--- src/rtl/powlib_skidbuff_if.sv ---
// Valid/ready handshake bundle for powlib_skidbuff: upstream (idata/ivld/irdy),
// downstream (odata/ovld/ordy) and the output transfer counter.
interface powlib_skidbuff_if #(
  parameter int W  = 8,
  parameter int CW = 16
);
  logic [W-1:0]  idata;
  logic          ivld;
  logic          irdy;
  logic [W-1:0]  odata;
  logic          ovld;
  logic          ordy;
  logic [CW-1:0] cnt;

  // master: the environment around the buffer (producer + consumer)
  modport master (
    output idata, ivld, ordy,
    input  irdy, odata, ovld, cnt
  );

  modport slave (
    input  idata, ivld, ordy,
    output irdy, odata, ovld, cnt
  );
endinterface

--- src/rtl/powlib_skidbuff.sv ---
// Two-entry skid buffer: registered data/valid forward, registered ready back.
// Optional transfer counter enabled by defining POWLIB_SKIDBUFF_CNT_EN.
module powlib_skidbuff #(
  parameter int           W    = 8,
  parameter logic [W-1:0] INIT = '0,
  parameter int           CW   = 16
) (
  input  logic               clk,
  input  logic               rst,
  powlib_skidbuff_if.slave   bus
);

  typedef enum logic [1:0] {
    EMPTY = 2'd0,
    BUSY  = 2'd1,
    FULL  = 2'd2
  } state_t;

  state_t       state_q;
  logic         mv_q;
  logic         sv_q;
  logic [W-1:0] m_q;
  logic [W-1:0] s_q;

  assign bus.ovld  = mv_q;
  assign bus.odata = m_q;
  // Ready comes only from the skid flag, so ordy never reaches irdy combinationally.
  assign bus.irdy  = !sv_q && !rst;

  always_ff @(posedge clk or posedge rst) begin
    if (rst) begin
      state_q <= EMPTY;
      mv_q    <= 1'b0;
      sv_q    <= 1'b0;
      m_q     <= INIT;
      s_q     <= INIT;
    end else begin
      case (state_q)
        EMPTY: begin
          if (bus.ivld) begin
            m_q     <= bus.idata;
            mv_q    <= 1'b1;
            state_q <= BUSY;
          end
        end
        BUSY: begin
          if (bus.ivld && bus.ordy) begin
            m_q <= bus.idata;
          end else if (bus.ivld) begin
            // Consumer stalled while a new word arrived: park it in the skid slot.
            s_q     <= bus.idata;
            sv_q    <= 1'b1;
            state_q <= FULL;
          end else if (bus.ordy) begin
            mv_q    <= 1'b0;
            state_q <= EMPTY;
          end
        end
        FULL: begin
          if (bus.ordy) begin
            m_q     <= s_q;
            sv_q    <= 1'b0;
            state_q <= BUSY;
          end
        end
        default: begin
          mv_q    <= 1'b0;
          sv_q    <= 1'b0;
          state_q <= EMPTY;
        end
      endcase
    end
  end

`ifdef POWLIB_SKIDBUFF_CNT_EN
  logic [CW-1:0] cnt_q;

  always_ff @(posedge clk or posedge rst) begin
    if (rst) begin
      cnt_q <= '0;
    end else if (mv_q && bus.ordy) begin
      cnt_q <= cnt_q + CW'(1);
    end
  end

  assign bus.cnt = cnt_q;
`else
  assign bus.cnt = '0;
`endif

endmodule

--- src/flat_wrapper.sv ---
// flat-port wrapper written by rule: the top's interface ports become plain ports
module powlib_skidbuff_flat 
#(
  parameter int           W    = 8,
  parameter logic [W-1:0] INIT = '0,
  parameter int           CW   = 16
)
  (clk, rst, bus_idata, bus_ivld, bus_ordy, bus_irdy, bus_odata, bus_ovld, bus_cnt);
  powlib_skidbuff_if #(.W(W), .CW(CW)) bus_i ();
  input  logic clk;
  input  logic rst;
  input wire logic [$bits(bus_i.idata)-1:0] bus_idata;
  input wire logic [$bits(bus_i.ivld)-1:0] bus_ivld;
  input wire logic [$bits(bus_i.ordy)-1:0] bus_ordy;
  output wire logic [$bits(bus_i.irdy)-1:0] bus_irdy;
  output wire logic [$bits(bus_i.odata)-1:0] bus_odata;
  output wire logic [$bits(bus_i.ovld)-1:0] bus_ovld;
  output wire logic [$bits(bus_i.cnt)-1:0] bus_cnt;
  assign bus_i.idata = bus_idata;
  assign bus_i.ivld = bus_ivld;
  assign bus_i.ordy = bus_ordy;
  assign bus_irdy = bus_i.irdy;
  assign bus_odata = bus_i.odata;
  assign bus_ovld = bus_i.ovld;
  assign bus_cnt = bus_i.cnt;
  powlib_skidbuff #(.W(W), .INIT(INIT), .CW(CW)) u_core (.clk(clk), .rst(rst), .bus(bus_i));
endmodule
--- config.mk ---
export PLATFORM = asap7
export DESIGN_NAME = powlib_skidbuff_flat
export DESIGN_NICKNAME = d
export VERILOG_FILES = /design/src/rtl/powlib_skidbuff_if.sv /design/src/rtl/powlib_skidbuff.sv /design/src/flat_wrapper.sv
export SDC_FILE = /design/constraint.sdc
export NUM_CORES = 1
export LEC_CHECK = 0
export ABC_AREA = 0
export ABC_CLOCK_PERIOD_IN_PS = 300
export BUFFER_PORTS_ARGS = -buffer_cell BUFx4_ASAP7_75t_R
export CORE_UTILIZATION = 52
export CORNER = TC
export DETAILED_ROUTE_END_ITERATION = 10
export GPL_TIMING_DRIVEN = 0
export HOLD_SLACK_MARGIN = 2.0
export PLACE_DENSITY = 0.83
export REMOVE_ABC_BUFFERS = 1
export SYNTH_ARGS = -nofsm -noshare
export SYNTH_HDL_FRONTEND = slang
export SYNTH_SLANG_ARGS = --single-unit
--- constraint.sdc ---
# times in ps, capacitances in fF
create_clock -name clk -period 300 [get_ports clk]
set_input_delay 60 -clock clk [delete_from_list [all_inputs] [get_ports clk]]
set_output_delay 60 -clock clk [all_outputs]
set_load 2 [all_outputs]
--- asap7_excerpts/config.mk ---
# Some lines of asap7/config.mk
# The design's config.mk overrides what is set with ?=.
export DONT_USE_CELLS          = *x1p*_ASAP7* *xp*_ASAP7*
export DONT_USE_CELLS          += SDF* ICG*
export IO_PLACER_H             ?= M4
export IO_PLACER_V             ?= M5
export PLACE_DENSITY ?= 0.60
export MIN_ROUTING_LAYER       ?= M2
export MIN_CLK_ROUTING_LAYER   ?= M4
export MAX_ROUTING_LAYER       ?= M7
--- asap7_excerpts/tech.lef ---
# Some lines of asap7/lef/asap7_tech_1x_201209.lef
LAYER M2
  TYPE ROUTING ;
  DIRECTION HORIZONTAL ;
  WIDTH 0.018 ;
  PITCH 0.045 0.036 ;
END M2
LAYER M3
  TYPE ROUTING ;
  DIRECTION VERTICAL ;
  PITCH 0.036 ;
  WIDTH 0.018 ;
END M3
LAYER M4
  TYPE ROUTING ;
  DIRECTION HORIZONTAL ;
  PITCH 0.048 ;
  WIDTH 0.024 ;
END M4
LAYER M5
  TYPE ROUTING ;
  DIRECTION VERTICAL ;
  PITCH 0.048 ;
  WIDTH 0.024 ;
END M5
LAYER M6
  TYPE ROUTING ;
  DIRECTION HORIZONTAL ;
  PITCH 0.064 ;
  WIDTH 0.032 ;
END M6
LAYER M7
  TYPE ROUTING ;
  DIRECTION VERTICAL ;
  PITCH 0.064 ;
  WIDTH 0.032 ;
  TYPE ROUTING ;
  DIRECTION VERTICAL ;
END M7
# Some lines of asap7/lef/asap7sc7p5t_28_R_1x_220121a.lef
SITE asap7sc7p5t
  CLASS CORE ;
  SIZE 0.054 BY 0.270 ;
END asap7sc7p5t
--- asap7_excerpts/setRC.tcl ---
# Some lines of asap7/setRC.tcl
# kohm/um and fF/um, for estimates until the routed wires are extracted.
set_layer_rc -layer M2 -resistance 4.62311E-02 -capacitance 1.84542E-01
set_layer_rc -layer M3 -resistance 3.63251E-02 -capacitance 1.53955E-01
set_layer_rc -layer M4 -resistance 2.03083E-02 -capacitance 1.89434E-01
set_layer_rc -layer M5 -resistance 1.93005E-02 -capacitance 1.71593E-01
set_layer_rc -layer M6 -resistance 1.18619E-02 -capacitance 1.76146E-01
set_layer_rc -layer M7 -resistance 1.25311E-02 -capacitance 1.47030E-01
set_wire_rc -signal -resistance 3.23151E-02 -capacitance 1.73323E-01
set_wire_rc -clock -resistance 5.13971E-02 -capacitance 1.44549E-01
--- asap7_excerpts/cells.lib ---
/* Excerpt of the cell library that the flow read, with its values unchanged. Cells: for some kinds
   of gate, the type with the most total area after synthesis (run 1). It also covers part of the
   worst setup path after layout (run 1). Some of that path's arcs have their delay table, with only
   the index points near the path's slews and loads. Of an arc's conditions, only those that set its
   delay on the path are kept. All files have the units and conditions of the first. Other cells,
   attributes and tables are omitted. */
/* asap7/lib/NLDM/asap7sc7p5t_AO_RVT_TT_nldm_211120.lib.gz */
library (asap7sc7p5t_AO_RVT_TT_nldm_211120) {
  delay_model : table_lookup;
  capacitive_load_unit (1,ff);
  leakage_power_unit : "1pW";
  time_unit : "1ps";
  voltage_unit : "1V";
  input_threshold_pct_fall : 50;
  input_threshold_pct_rise : 50;
  nom_temperature : 25;
  nom_voltage : 0.7;
  output_threshold_pct_fall : 50;
  output_threshold_pct_rise : 50;
  slew_lower_threshold_pct_fall : 10;
  slew_lower_threshold_pct_rise : 10;
  slew_upper_threshold_pct_fall : 90;
  slew_upper_threshold_pct_rise : 90;
  operating_conditions (PVT_0P7V_25C) {
    process : 1;
    temperature : 25;
    voltage : 0.7;
  }
  cell (AO21x1_ASAP7_75t_R) {
    area : 0.08748;
    leakage_power () {
      value : 121.333;
    }
    pin (Y) {
      direction : output;
      function : "(A1 * A2) + (B)";
    }
    pin (A1) {
      direction : input;
      capacitance : 0.556025;
      rise_capacitance : 0.556025;
      fall_capacitance : 0.547479;
    }
    pin (A2) {
      direction : input;
      capacitance : 0.57002;
      rise_capacitance : 0.57002;
      fall_capacitance : 0.56961;
    }
    pin (B) {
      direction : input;
      capacitance : 0.570737;
      rise_capacitance : 0.56451;
      fall_capacitance : 0.570737;
    }
  }
}
/* asap7/lib/NLDM/asap7sc7p5t_INVBUF_RVT_TT_nldm_220122.lib.gz */
library (asap7sc7p5t_INVBUF_RVT_TT_nldm_211120) {
  cell (BUFx2_ASAP7_75t_R) {
    area : 0.0729;
    leakage_power () {
      value : 136.426;
    }
    pin (Y) {
      direction : output;
      function : "A";
    }
    pin (A) {
      direction : input;
      capacitance : 0.534279;
      rise_capacitance : 0.534279;
      fall_capacitance : 0.53423;
    }
  }
}
/* asap7/lib/NLDM/asap7sc7p5t_OA_RVT_TT_nldm_211120.lib.gz */
library (asap7sc7p5t_OA_RVT_TT_nldm_211120) {
  lu_table_template (delay_template_7x7_x1) {
    variable_1 : input_net_transition;
    variable_2 : total_output_net_capacitance;
  }
  cell (OA211x2_ASAP7_75t_R) {
    area : 0.11664;
    leakage_power () {
      value : 158.446;
    }
    pin (Y) {
      direction : output;
      function : "(A1 * B * C) + (A2 * B * C)";
    }
    pin (A1) {
      direction : input;
      capacitance : 0.488092;
      rise_capacitance : 0.483123;
      fall_capacitance : 0.488092;
    }
    pin (A2) {
      direction : input;
      capacitance : 0.516908;
      rise_capacitance : 0.516651;
      fall_capacitance : 0.516908;
    }
    pin (B) {
      direction : input;
      capacitance : 0.393812;
      rise_capacitance : 0.393812;
      fall_capacitance : 0.387549;
    }
    pin (C) {
      direction : input;
      capacitance : 0.404454;
      rise_capacitance : 0.404454;
      fall_capacitance : 0.395856;
    }
  }
  cell (OA21x2_ASAP7_75t_R) {
    area : 0.10206;
    pin (Y) {
      direction : output;
      function : "(A1 * B) + (A2 * B)";
      timing () {
        related_pin : "B";
        timing_sense : positive_unate;
        timing_type : combinational;
        when : "(A1 * !A2)";
        cell_rise (delay_template_7x7_x1) {
          index_1 ("20, 40, 80");
          index_2 ("1.44, 2.88");
          values ( \
            "25.2324, 28.9025", \
            "29.2952, 33.0099", \
            "35.3927, 39.2085" \
          );
        }
      }
    }
    pin (A1) {
      direction : input;
      capacitance : 0.554684;
      rise_capacitance : 0.547145;
      fall_capacitance : 0.554684;
    }
    pin (A2) {
      direction : input;
      capacitance : 0.584891;
      rise_capacitance : 0.583924;
      fall_capacitance : 0.584891;
    }
    pin (B) {
      direction : input;
      capacitance : 0.572654;
      rise_capacitance : 0.572654;
      fall_capacitance : 0.565111;
    }
  }
}
/* asap7/lib/NLDM/asap7sc7p5t_SEQ_RVT_TT_nldm_220123.lib */
library (asap7sc7p5t_SEQ_RVT_TT_nldm_220123) {
  lu_table_template (delay_template_7x7) {
    variable_1 : input_net_transition;
    variable_2 : total_output_net_capacitance;
  }
  cell (DFFASRHQNx1_ASAP7_75t_R) {
    area : 0.37908;
    leakage_power () {
      value : 288.555;
    }
    pin (QN) {
      direction : output;
      function : "IQN";
      timing () {
        related_pin : "CLK";
        timing_sense : non_unate;
        timing_type : rising_edge;
        cell_fall (delay_template_7x7) {
          index_1 ("10, 20, 40");
          index_2 ("5.76, 11.52, 23.04");
          values ( \
            "82.3745, 103.994, 142.767", \
            "85.7377, 107.359, 146.133", \
            "91.4094, 113.046, 151.79" \
          );
        }
      }
    }
    pin (CLK) {
      direction : input;
      capacitance : 0.462899;
      rise_capacitance : 0.462899;
      fall_capacitance : 0.461096;
    }
    pin (D) {
      direction : input;
      capacitance : 0.561679;
      rise_capacitance : 0.561679;
      fall_capacitance : 0.558755;
    }
    pin (RESETN) {
      direction : input;
      capacitance : 0.73979;
      rise_capacitance : 0.73979;
      fall_capacitance : 0.737324;
    }
    pin (SETN) {
      direction : input;
      capacitance : 1.07945;
      rise_capacitance : 1.07724;
      fall_capacitance : 1.07945;
    }
    ff (IQN,IQNN) {
      clear : "!SETN";
      clocked_on : "CLK";
      next_state : "!D";
      preset : "!RESETN";
    }
  }
}
/* asap7/lib/NLDM/asap7sc7p5t_SIMPLE_RVT_TT_nldm_211120.lib.gz */
library (asap7sc7p5t_SIMPLE_RVT_TT_nldm_211120) {
  lu_table_template (delay_template_7x7_x1) {
    variable_1 : input_net_transition;
    variable_2 : total_output_net_capacitance;
  }
  cell (NAND2x1_ASAP7_75t_R) {
    area : 0.08748;
    pin (Y) {
      direction : output;
      function : "(!A) + (!B)";
      timing () {
        related_pin : "B";
        timing_sense : negative_unate;
        timing_type : combinational;
        cell_rise (delay_template_7x7_x1) {
          index_1 ("80, 160");
          index_2 ("0.72, 1.44, 2.88");
          values ( \
            "24.1527, 30.6965, 40.686", \
            "33.4962, 42.2914, 56.0224" \
          );
        }
      }
    }
    pin (A) {
      direction : input;
      capacitance : 0.990183;
      rise_capacitance : 0.990183;
      fall_capacitance : 0.953971;
    }
    pin (B) {
      direction : input;
      capacitance : 0.990331;
      rise_capacitance : 0.988843;
      fall_capacitance : 0.990331;
    }
  }
  cell (OR3x1_ASAP7_75t_R) {
    area : 0.08748;
    pin (Y) {
      direction : output;
      function : "(A) + (B) + (C)";
      timing () {
        related_pin : "A";
        timing_sense : positive_unate;
        timing_type : combinational;
        cell_fall (delay_template_7x7_x1) {
          index_1 ("80, 160, 320");
          index_2 ("11.52, 23.04, 46.08");
          values ( \
            "83.2008, 120.714, 195.362", \
            "95.5756, 133.269, 208.129", \
            "113.851, 151.605, 226.904" \
          );
        }
      }
    }
    pin (A) {
      direction : input;
      capacitance : 0.591509;
      rise_capacitance : 0.591509;
      fall_capacitance : 0.589412;
    }
    pin (B) {
      direction : input;
      capacitance : 0.553062;
      rise_capacitance : 0.541743;
      fall_capacitance : 0.553062;
    }
    pin (C) {
      direction : input;
      capacitance : 0.553348;
      rise_capacitance : 0.540973;
      fall_capacitance : 0.553348;
    }
  }
}
Cells and area after synthesis (run 1), for the excerpt's cell types
{"lib_cell": "DFFASRHQNx1", "count": 20, "total_area_um2": 7.582}
{"lib_cell": "BUFx2", "count": 17, "total_area_um2": 1.239}
{"lib_cell": "OA211x2", "count": 9, "total_area_um2": 1.050}
{"lib_cell": "AO21x1", "count": 11, "total_area_um2": 0.962}
{"lib_cell": "OA21x2", "count": 9, "total_area_um2": 0.919}
{"lib_cell": "NAND2x1", "count": 10, "total_area_um2": 0.875}
{"lib_cell": "OR3x1", "count": 2, "total_area_um2": 0.175}
{"lib_cell": "other types (16)", "count": 54, "total_area_um2": 4.418}
{"lib_cell": "total", "count": 132, "total_area_um2": 17.219}

Cell delays on the worst setup path of the routed design (run 1)
Extracted parasitics: loads include the wires, and delays are computed at the effective capacitance, not at the whole load.
{"block": "layout_launch", "path_type": "reg2reg", "launch_clock_arrival_ps": 46.3}
{"lib_cell": "DFFASRHQNx1", "arc": "CLK to QN", "edge_in_out": "rise to fall", "input_wire_delay_ps": 0.0, "input_slew_ps": 35.1, "output_load_fF": 11.58, "cell_delay_ps": 110.3, "out_arrival_ps": 156.6}
{"lib_cell": "OR3x1", "arc": "A to Y", "edge_in_out": "fall to fall", "input_wire_delay_ps": 2.3, "input_slew_ps": 98.1, "output_load_fF": 16.77, "cell_delay_ps": 101.5, "out_arrival_ps": 260.4}
{"lib_cell": "NAND2x1", "arc": "B to Y", "edge_in_out": "fall to rise", "input_wire_delay_ps": 1.5, "input_slew_ps": 127.2, "output_load_fF": 0.96, "cell_delay_ps": 32.3, "out_arrival_ps": 294.2}
{"lib_cell": "OA21x2", "arc": "B to Y", "edge_in_out": "rise to rise", "input_wire_delay_ps": 0.1, "input_slew_ps": 34.8, "output_load_fF": 1.02, "cell_delay_ps": 27.1, "out_arrival_ps": 321.4}
{"block": "layout_capture", "arrival_time_ps": 321.5, "t_required_ps": 329.2, "setup_slack_ps": 7.6}

==> metrics.log, run 1 <==
INFO  metric cp-end-kind = flop
INFO  metric arrival = approximately 320 ps
INFO  metric placed_area = about 20 um^2
INFO  metric whs_path_depth = 2
INFO  metric p_int = 0.210 mW
INFO  metric core_area = 32.5 um^2
INFO  metric place.detailed.hpwl = 220 um
INFO  metric finalClockSkew = 4.37 ps
INFO  metric path_class = reg2reg
INFO  metric p_per_area = 15300 mW/mm^2
INFO  metric placer_congestion = around 0.48
INFO  metric final_max_slew_viol_count = 0
INFO  metric syn_avg_cell_area = 0.130 um^2
INFO  metric fin_area = 20.4 um^2
INFO  metric cts.sinks = 20
INFO  metric grt_max_degree = 22
INFO  metric m3_length = 139 um
INFO  metric drive_above_1_share = 33.7%
INFO  metric grt_remaining_overflow = 0
INFO  metric finalWirelength = around 280 um
INFO  metric setup-violations-final = 0
INFO  metric cp_max_fo = 17
INFO  metric drt_first_iter_violations = 29
INFO  metric grt_pass1_wl = 475 um
INFO  metric worst_reg_to_reg_path_cell_count = 3
INFO  metric grt_pass1_vias = 1127
INFO  metric clock_power_share = between 10% and 20%
INFO  metric max-slew-margin-rel = 47.4%
INFO  metric nNetsFinal = 182
INFO  metric final.setup.tns = 0 ps
INFO  metric p_sw_share = 32.8%
INFO  metric cts.clk_slew.worst_paths = 35 ps
INFO  metric synthesis.yosys.warnings = 1
INFO  metric post_drt_wl_per_cell = approximately 1.3 um
INFO  metric routed-wl-m4 = 30 um
INFO  metric timing.hold.worst.class = in2reg
INFO  metric cts_buffer_depth = 2
INFO  metric min_period = a little under 300 ps
INFO  metric die_x = 7.75 um
INFO  metric routedLengthm2 = 92 um
INFO  metric finalHoldViolCount = 0
INFO  metric placed_cells_incl_taps = between 200 and 250
INFO  metric tightestPinTransition = roughly 170 ps
INFO  metric syn-cell-area = 17.2 um^2
INFO  metric clkLatencyLatePin = 46 ps
INFO  metric drt.antenna.violating_nets = 0
INFO  metric min_period_over_period = 97.5%
INFO  metric syn2layout_area_growth = 18.7%
INFO  metric top_level_ports = 38
INFO  metric drc = 0
INFO  metric rsz0062_at_grt = false
INFO  metric tritoncts = built
INFO  metric combinational_power_share = 43.1%
INFO  metric p_seq_share = between 40% and 50%
INFO  metric finalCoreUtilization = 63.0%
INFO  metric antennaDiodeCount = 0
INFO  metric drtPass1Iterations = 4
INFO  metric leakage = 13.0 nW
INFO  metric non_filler_cells_final = 211
INFO  metric final.fill_count = 171
INFO  metric synth_seq_cells = 20
INFO  metric detail_route.vias_per_cell = 5.51
INFO  metric post-cts-setup-buffer-count = 0
INFO  metric vias = 1162
INFO  metric die_y = 7.75 um
INFO  metric maxCapViolCount = 0
INFO  metric place.port_buffers = 21
INFO  metric cts_made_buffers = 3
INFO  metric irDropWorstVdd = 9.77 mV
INFO  metric floorplan.initialDensity = 53.1%
INFO  metric ys_types = 23
INFO  metric synth-seq-area-share = between 40% and 50%
INFO  metric post_cts.resized_instances = 0
INFO  metric cp_data_required_time = around 330 ps
INFO  metric cp-start-kind = flop
INFO  metric p_switching = 0.103 mW
INFO  metric fin_worst_hold_slack = 30.6 ps
INFO  metric gr-usage-all-layers = 6.13%
INFO  metric design.die.area = between 60 and 70 um^2
INFO  metric netlist_instances = approximately 130
INFO  metric floorplan.rows = 21
INFO  metric run_status = finished, final reports clean
INFO  metric fmax = 3420 MHz
INFO  metric hold_buffers = 0
INFO  metric cts_root_buf = BUFx2_ASAP7_75t_R
INFO  metric cts_max_level = 1
## power by group through the flow
stage | sequential [mW] | combinational (mW) | clock, mW
finish | 0.133 | 0.135 | 0.0454
floorplan | 0.134 | 0.0989 | 0
CTS | 0.133 | 0.136 | 0.0457
detailed placement | 0.136 | 0.135 | 0
global placement | 0.135 | 0.132 | 0
global route | 0.135 | 0.142 | 0.0480
## cell usage after synthesis (all sizes together)
master | count | area, um^2
BUF | 22 | 2.03
INV | 22 | 1.01
DFFASRHQN | 20 | 7.58
AO21 | 19 | 1.78
NAND2 | 12 | 1.17
OA211 | 9 | 1.05
OA21 | 9 | 0.919
AND3 | 8 | 0.700
OAI21 | 3 | 0.350
OR3 | 2 | 0.175
AND2 | 1 | 0.0875
AO32 | 1 | 0.117
NOR2 | 1 | 0.0875
OR2 | 1 | 0.0875
TIEHI | 1 | 0.0437
TIELO | 1 | 0.0437
## final timing paths
kind / startpoint / endpoint / slack, ps
setup / recovery: u_core.state_q[0] / u_core.s_q[1] / 8
hold / removal: bus_ordy / u_core.state_q[1] / 31
setup reg to reg: u_core.state_q[0] / u_core.s_q[1] / 8
hold reg to reg: u_core.s_q[5] / u_core.s_q[5] / 68
max in group asynchronous: rst / u_core.s_q[4] / 213
min in group asynchronous: rst / u_core.bus.odata[0] / 57
## cell families (layout without fill, tap and decap cells)
logic type	after synthesis	in the layout	share of synthesized area, %
and+or+nand+nor	25	25	13.4
other	2	36	0.508
AOI/OAI and AO/OA	41	41	24.5
buffers and inverters	44	47	17.6
DFF	20	20	44.0
## per-stage QoR
stage / worst slack (ps) / power (mW)
4_1_cts: 8.00 / 0.314
3_5_place_dp: 10.2 / 0.270
5_1_grt: 0.485 / 0.324
2_1_floorplan: 41.4 / 0.232
3_3_place_gp: 9.89 / 0.267
6_report: 7.63 / 0.313
## routing by layer
layer	share of wire [%]	track usage [%]	vias up
M1	-	-	449
M2	33	12.1	610
M3	50	12.4	78
M4	11	2.59	25
M5	6.1	3.13	0
M6	0	0	0
M7	0	0	-
## placed cells by master, fill, tap and decap left out, types with 2 or more instances in the layout
| cell type | n |
|---|---|
| NAND2x1_ASAP7_75t_R | 10 |
| TIELOx1_ASAP7_75t_R | 16 |
| INVx1_ASAP7_75t_R | 20 |
| AO21x1_ASAP7_75t_R | 11 |
| AO21x2_ASAP7_75t_R | 8 |
| BUFx4_ASAP7_75t_R | 21 |
| OR3x1_ASAP7_75t_R | 2 |
| BUFx2_ASAP7_75t_R | 3 |
| AND3x1_ASAP7_75t_R | 8 |
| NAND2x2_ASAP7_75t_R | 2 |
| TIEHIx1_ASAP7_75t_R | 20 |
| OA21x2_ASAP7_75t_R | 9 |
| OAI21x1_ASAP7_75t_R | 3 |
| OA211x2_ASAP7_75t_R | 9 |
| DFFASRHQNx1_ASAP7_75t_R | 20 |
## worst max-delay path, cell delays in order (launching register included)
cell	delay, ps
DFFASRHQNx1_ASAP7_75t_R	110
OR3x1_ASAP7_75t_R	101
NAND2x1_ASAP7_75t_R	32
OA21x2_ASAP7_75t_R	27
## sequential cells by signal (all words and copies together), names as in the netlist
register	flops
u_core.sv_q	1
u_core.bus.odata	8
u_core.s_q	8
u_core.bus.ovld	1
u_core.state_q	2
## layout make-up
class	instances	area, um^2	share of cell area [%]
tie cells	36	1.57	7.70
multi-input cells	66	6.52	31.9
well taps	42	1.22	5.99
repair buffers	21	2.14	10.5
flip-flops and latches	20	7.58	37.1
clock buffers	4	0.394	1.93
inverters	22	1.01	4.92
(Power assumes the default switching activity.)
==> inputs of run 2 (changes only) <==
--- a/config.mk
+++ b/config.mk
@@ -8,6 +8,7 @@
 export ABC_AREA = 0
 export ABC_CLOCK_PERIOD_IN_PS = 300
 export BUFFER_PORTS_ARGS = -buffer_cell BUFx4_ASAP7_75t_R
+export CORE_MARGIN = 2
 export CORE_UTILIZATION = 52
 export CORNER = TC
 export DETAILED_ROUTE_END_ITERATION = 10
==> metrics.log, run 2 (synthesized netlist as in run 1, its figures left out) <==
INFO  metric run_status = finished, final reports clean
INFO  metric area.sequential = 7.58 um^2
INFO  metric finalWirelength = 317 um
INFO  metric antennaDiodeCount = 0
INFO  metric cts_max_level = 1
INFO  metric fmax = 3490 MHz
INFO  metric min_period_over_period = 95.5%
INFO  metric cts_root_buf = BUFx2_ASAP7_75t_R
INFO  metric die_y = 9.75 um
INFO  metric gr-usage-all-layers = 4.02%
INFO  metric irDropWorstVdd = ~8.1 mV
INFO  metric cts.sinks = 20
INFO  metric arrival = 316 ps
INFO  metric drtPass1Iterations = 4
INFO  metric reg2reg_setup_slack = 14 ps
INFO  metric top_level_ports = 38
INFO  metric tightestPinTransition = approximately 160 ps
INFO  metric placed_cells_incl_taps = 205
INFO  metric final.fill_count = ~170
INFO  metric post_drt_wl_per_cell = 1.52 um
INFO  metric path_class = reg2reg
INFO  metric post_cts.resized_instances = 0
INFO  metric critical_path.cell_chain = OR3x1 > NAND2x1 > OA21x2
INFO  metric floorplan.initialDensity = around 56%
INFO  metric syn2layout_area_growth = 17.4%
INFO  metric grt_max_degree = 22
INFO  metric layout.cells.most_common_list = 21 x BUFx4_ASAP7_75t_R, 20 x DFFASRHQNx1_ASAP7_75t_R, 20 x TIEHIx1_ASAP7_75t_R
INFO  metric cp_data_required_time = about 330 ps
INFO  metric drt.antenna.violating_nets = 0
INFO  metric die_x = ~9.8 um
INFO  metric critical-path-max-stage-delay = between 100 and 150 ps
INFO  metric tritoncts = built
INFO  metric post-cts-setup-buffer-count = 0
INFO  metric min_period = between 200 and 300 ps
INFO  metric final.setup.tns = 0 ps
INFO  metric core_area = 30.6 um^2
INFO  metric critical_path.n_buffers_inverters = 0
INFO  metric clkLatencyLatePin = ~45 ps
INFO  metric finalClockSkew = 3.26 ps
INFO  metric grt_remaining_overflow = 0
INFO  metric use_m2 = 9.03%
INFO  metric placer_congestion = 0.486
INFO  metric gr-max-usage-layer = M2
INFO  metric hold_buffers = 0
INFO  metric final_max_slew_viol_count = 0
INFO  metric detail_route.vias_per_cell = 5.44
INFO  metric design.die.area = approximately 95 um^2
INFO  metric drt_first_iter_violations = 43
INFO  metric floorplan.rows = 20
INFO  metric drc = 0
INFO  metric non_filler_cells_final = 208
INFO  metric p_per_area = 14800 mW/mm^2
INFO  metric placement.setup.worst_slack = 7.77 ps
INFO  metric use_m3 = 7.05%
INFO  metric max-slew-margin-rel = 50.2%
INFO  metric cts_buffer_depth = 2
INFO  metric total_power = around 0.30 mW
INFO  metric place.detailed.hpwl = between 200 and 300 um
INFO  metric top_family_by_delay_on_critical_path = simple AND/OR/NAND/NOR gates
INFO  metric cts_made_buffers = 3
INFO  metric setup-violations-final = 0
INFO  metric cp_max_fo = 17
INFO  metric leakage = approximately 13 nW
INFO  metric rsz0062_at_grt = false
INFO  metric globalRoutem4Util = 2.00%
INFO  metric worst_slack = 13.5 ps
INFO  metric layout_commonest_cell = BUFx4_ASAP7_75t_R
INFO  metric grt_pass1_wl = 518 um
INFO  metric place.port_buffers = 21
INFO  metric drive_above_1_share = 33.9%
INFO  metric vias = approximately 1100
INFO  metric timing.hold.worst.class = in2reg
INFO  metric grt_pass1_vias = 1068
INFO  metric cp-end-kind = flop
INFO  metric maxCapViolCount = 0
INFO  metric multi_input_comb_area = 6.52 um^2
INFO  metric critical_path.slowest_cell = DFFASRHQNx1_ASAP7_75t_R
INFO  metric nNetsFinal = 182
INFO  metric finalHoldViolCount = 0
INFO  metric cp-start-kind = flop
INFO  metric finalCoreUtilization = 66.0%
INFO  metric cts.clk_slew.worst_paths = ~31 ps
-- run 2: changes by cell type in the layout (fill, tap and decap cells not counted), sizes merged --
cell and change:
BUF -1
-- run 2: metal layers --
metal | vias up | wire length, um
M3 | 72 | 143
M6 | 0 | 0
M5 | 0 | 15
M4 | 18 | 34
M2 | 594 | 124
M7 | - | 0
M1 | 448 | -
-- run 2: power by group --
part | total (mW) | internal (mW) | switching (mW)
sequential | 0.133 | 0.114 | 0.0190
clock | 0.0327 | 0.0105 | 0.0222
combinational | 0.135 | 0.0755 | 0.0595
total | 0.300 | 0.200 | 0.101
-- run 2: area by class of cell --
| cell class | count | share of cell area [%] |
|---|---|---|
| clock buffers | 3 | 1.08 |
| repair buffers | 21 | 10.6 |
| well taps | 40 | 5.77 |
| tie cells | 36 | 7.79 |
| flip-flops and latches | 20 | 37.5 |
| inverters | 22 | 5.05 |
| multi-input cells | 66 | 32.2 |
-- run 2: metrics by stage --
step	hold WS, ps	instance area [um^2]
floorplan	56.4	16.7
global placement	70.1	20.0
detailed placement	70.1	20.0
CTS	29.9	20.2
global route	28.3	20.2
finish	30.9	20.2
-- run 2: path summary, 6_finish.rpt --
kind,startpoint,to,cells past startpoint
max,u_core.state_q[0],u_core.s_q[1],3
min reg2reg,u_core.s_q[1],u_core.s_q[1],2
max in group asynchronous,rst,u_core.state_q[0],2
min,bus_ordy,u_core.state_q[1],2
max reg2reg,u_core.state_q[0],u_core.s_q[1],3
min in group asynchronous,rst,u_core.s_q[6],2
-- run 2: worst reg2reg max path: stages, from the launching register on --
cell and delay (ps):
DFFASRHQNx1_ASAP7_75t_R 109, OR3x1_ASAP7_75t_R 103, NAND2x1_ASAP7_75t_R 33, OA21x2_ASAP7_75t_R 26
==> inputs of run 3 (changes only) <==
--- a/config.mk
+++ b/config.mk
@@ -8,7 +8,7 @@
 export ABC_AREA = 0
 export ABC_CLOCK_PERIOD_IN_PS = 300
 export BUFFER_PORTS_ARGS = -buffer_cell BUFx4_ASAP7_75t_R
-export CORE_MARGIN = 2
+export CORE_MARGIN = 3
 export CORE_UTILIZATION = 52
 export CORNER = TC
 export DETAILED_ROUTE_END_ITERATION = 10
==> metrics.log, run 3 (synthesized netlist as in run 1, its figures left out) <==
INFO  metric run_status = finished, final reports clean
INFO  metric maxCapViolCount = 0
INFO  metric cp-end-kind = flop
INFO  metric min_period_over_period = 96.4%
INFO  metric hold_buffers = 0
INFO  metric floorplan.initialDensity = 55.7%
INFO  metric rsz0062_at_grt = false
INFO  metric p_per_area = 15400 mW/mm^2
INFO  metric top_level_ports = 38
INFO  metric grt_pass1_vias = roughly 1100
INFO  metric cts.sinks = 20
INFO  metric total_power = 0.314 mW
INFO  metric cp_data_required_time = 331 ps
INFO  metric timing.hold.worst.class = in2reg
INFO  metric post_drt_wl_per_cell = 1.70 um
INFO  metric cts_made_buffers = 3
INFO  metric finalWirelength = between 300 and 400 um
INFO  metric syn2layout_area_growth = 18.5%
INFO  metric layout.cells.most_common_list = 21 x BUFx4_ASAP7_75t_R, 20 x DFFASRHQNx1_ASAP7_75t_R, 20 x TIEHIx1_ASAP7_75t_R
INFO  metric cts_root_buf = BUFx2_ASAP7_75t_R
INFO  metric finalHoldViolCount = 0
INFO  metric clkLatencyLatePin = about 47 ps
INFO  metric irDropWorstVdd = roughly 8.2 mV
INFO  metric floorplan.rows = 20
INFO  metric drt_first_iter_violations = 33
INFO  metric detail_route.vias_per_cell = between 5 and 6
INFO  metric min_period = 289 ps
INFO  metric placement.setup.worst_slack = 7.78 ps
INFO  metric setup-violations-final = 0
INFO  metric drtPass1Iterations = 2
INFO  metric die_y = roughly 12 um
INFO  metric fmax = 3460 MHz
INFO  metric arrival = 320 ps
INFO  metric tightestPinTransition = around 160 ps
INFO  metric die_x = 11.8 um
INFO  metric layout_commonest_cell = BUFx4_ASAP7_75t_R
INFO  metric grt_pass1_wl = 551 um
INFO  metric placer_congestion = between 0.4 and 0.5
INFO  metric max-slew-margin-rel = 50.4%
INFO  metric path_class = reg2reg
INFO  metric place.port_buffers = 21
INFO  metric placed_cells_incl_taps = ~200
INFO  metric vias = 1151
INFO  metric tritoncts = built
INFO  metric cts_max_level = 1
INFO  metric drc = 0
INFO  metric drt.antenna.violating_nets = 0
INFO  metric reg2reg_setup_slack = 11 ps
INFO  metric non_filler_cells_final = approximately 210
INFO  metric leakage = 13.1 nW
INFO  metric drive_above_1_share = 34.3%
INFO  metric cp_max_fo = 17
INFO  metric nNetsFinal = 182
INFO  metric fin_area = 20.4 um^2
INFO  metric grt_remaining_overflow = 0
INFO  metric placed_area = around 20 um^2
INFO  metric antennaDiodeCount = 0
INFO  metric core_area = around 31 um^2
INFO  metric grt_max_degree = 22
INFO  metric worst_slack = 10.8 ps
INFO  metric cts_buffer_depth = 2
INFO  metric gr-usage-all-layers = 3.17%
INFO  metric place.detailed.hpwl = approximately 300 um
INFO  metric final_max_slew_viol_count = 0
INFO  metric finalClockSkew = around 3.4 ps
INFO  metric cp-start-kind = flop
INFO  metric cts.clk_slew.worst_paths = about 34 ps
INFO  metric design.die.area = 138 um^2
INFO  metric final.setup.tns = 0 ps
[run 3: final timing paths]
check                                  startpoint                end  depth (start not counted)
min in group asynchronous                     rst      u_core.s_q[6]                          2
worst max-delay path            u_core.state_q[0]      u_core.s_q[6]                          3
worst min register to register      u_core.s_q[5]      u_core.s_q[5]                          2
worst min-delay path                     bus_ordy  u_core.state_q[1]                          2
max in group asynchronous                     rst        u_core.sv_q                          2
worst max register to register  u_core.state_q[0]      u_core.s_q[6]                          3
[run 3: worst max-delay path, cell delays in order, from the launching register on]
cell and delay, ps:
DFFASRHQNx1_ASAP7_75t_R 109, OR3x1_ASAP7_75t_R 100, NAND2x1_ASAP7_75t_R 31, OA21x2_ASAP7_75t_R 27
[run 3: layer usage]
metal / wire (um) / vias to the layer above / global-route usage (%)
M7: 0 / - / 0
M6: 0 / 0 / 0
M5: 37 / 0 / 2.27
M4: 63 / 20 / 3.02
M3: 141 / 70 / 5.08
M2: 112 / 612 / 5.61
M1: - / 449 / -
[run 3: through the flow]
| step | util (%) | hold slack [ps] |
|---|---|---|
| 4_1_cts | 65.9 | 27.7 |
| 5_1_grt | 66.0 | 25.2 |
| 3_5_place_dp | 64.7 | 70.2 |
| 6_report | 66.0 | 29.2 |
| 2_1_floorplan | - | 56.4 |
| 3_3_place_gp | 64.7 | 70.2 |
[run 3: what timing repair did]
item	4_1_cts	5_1_grt
setup buffers	0	0
resized for setup	0	1
hold endpoints to repair	0	0
endpoints found under the setup margin	0	1
[run 3: power by group]
part	switching [mW]	leakage, nW	internal [mW]
sequential	0.0190	3.62	0.113
combinational	0.0598	8.99	0.0755
clock	0.0245	0.443	0.0215
[run 3: final cells by class]
type                       instances  area (um^2)
clock buffer                       4        0.394
fill                             182         10.5
inverter                          22         1.02
multi-input combinational         66         6.52
sequential                        20         7.58
tap                               40         1.17
tie                               36         1.57
timing repair buffer              21         2.14
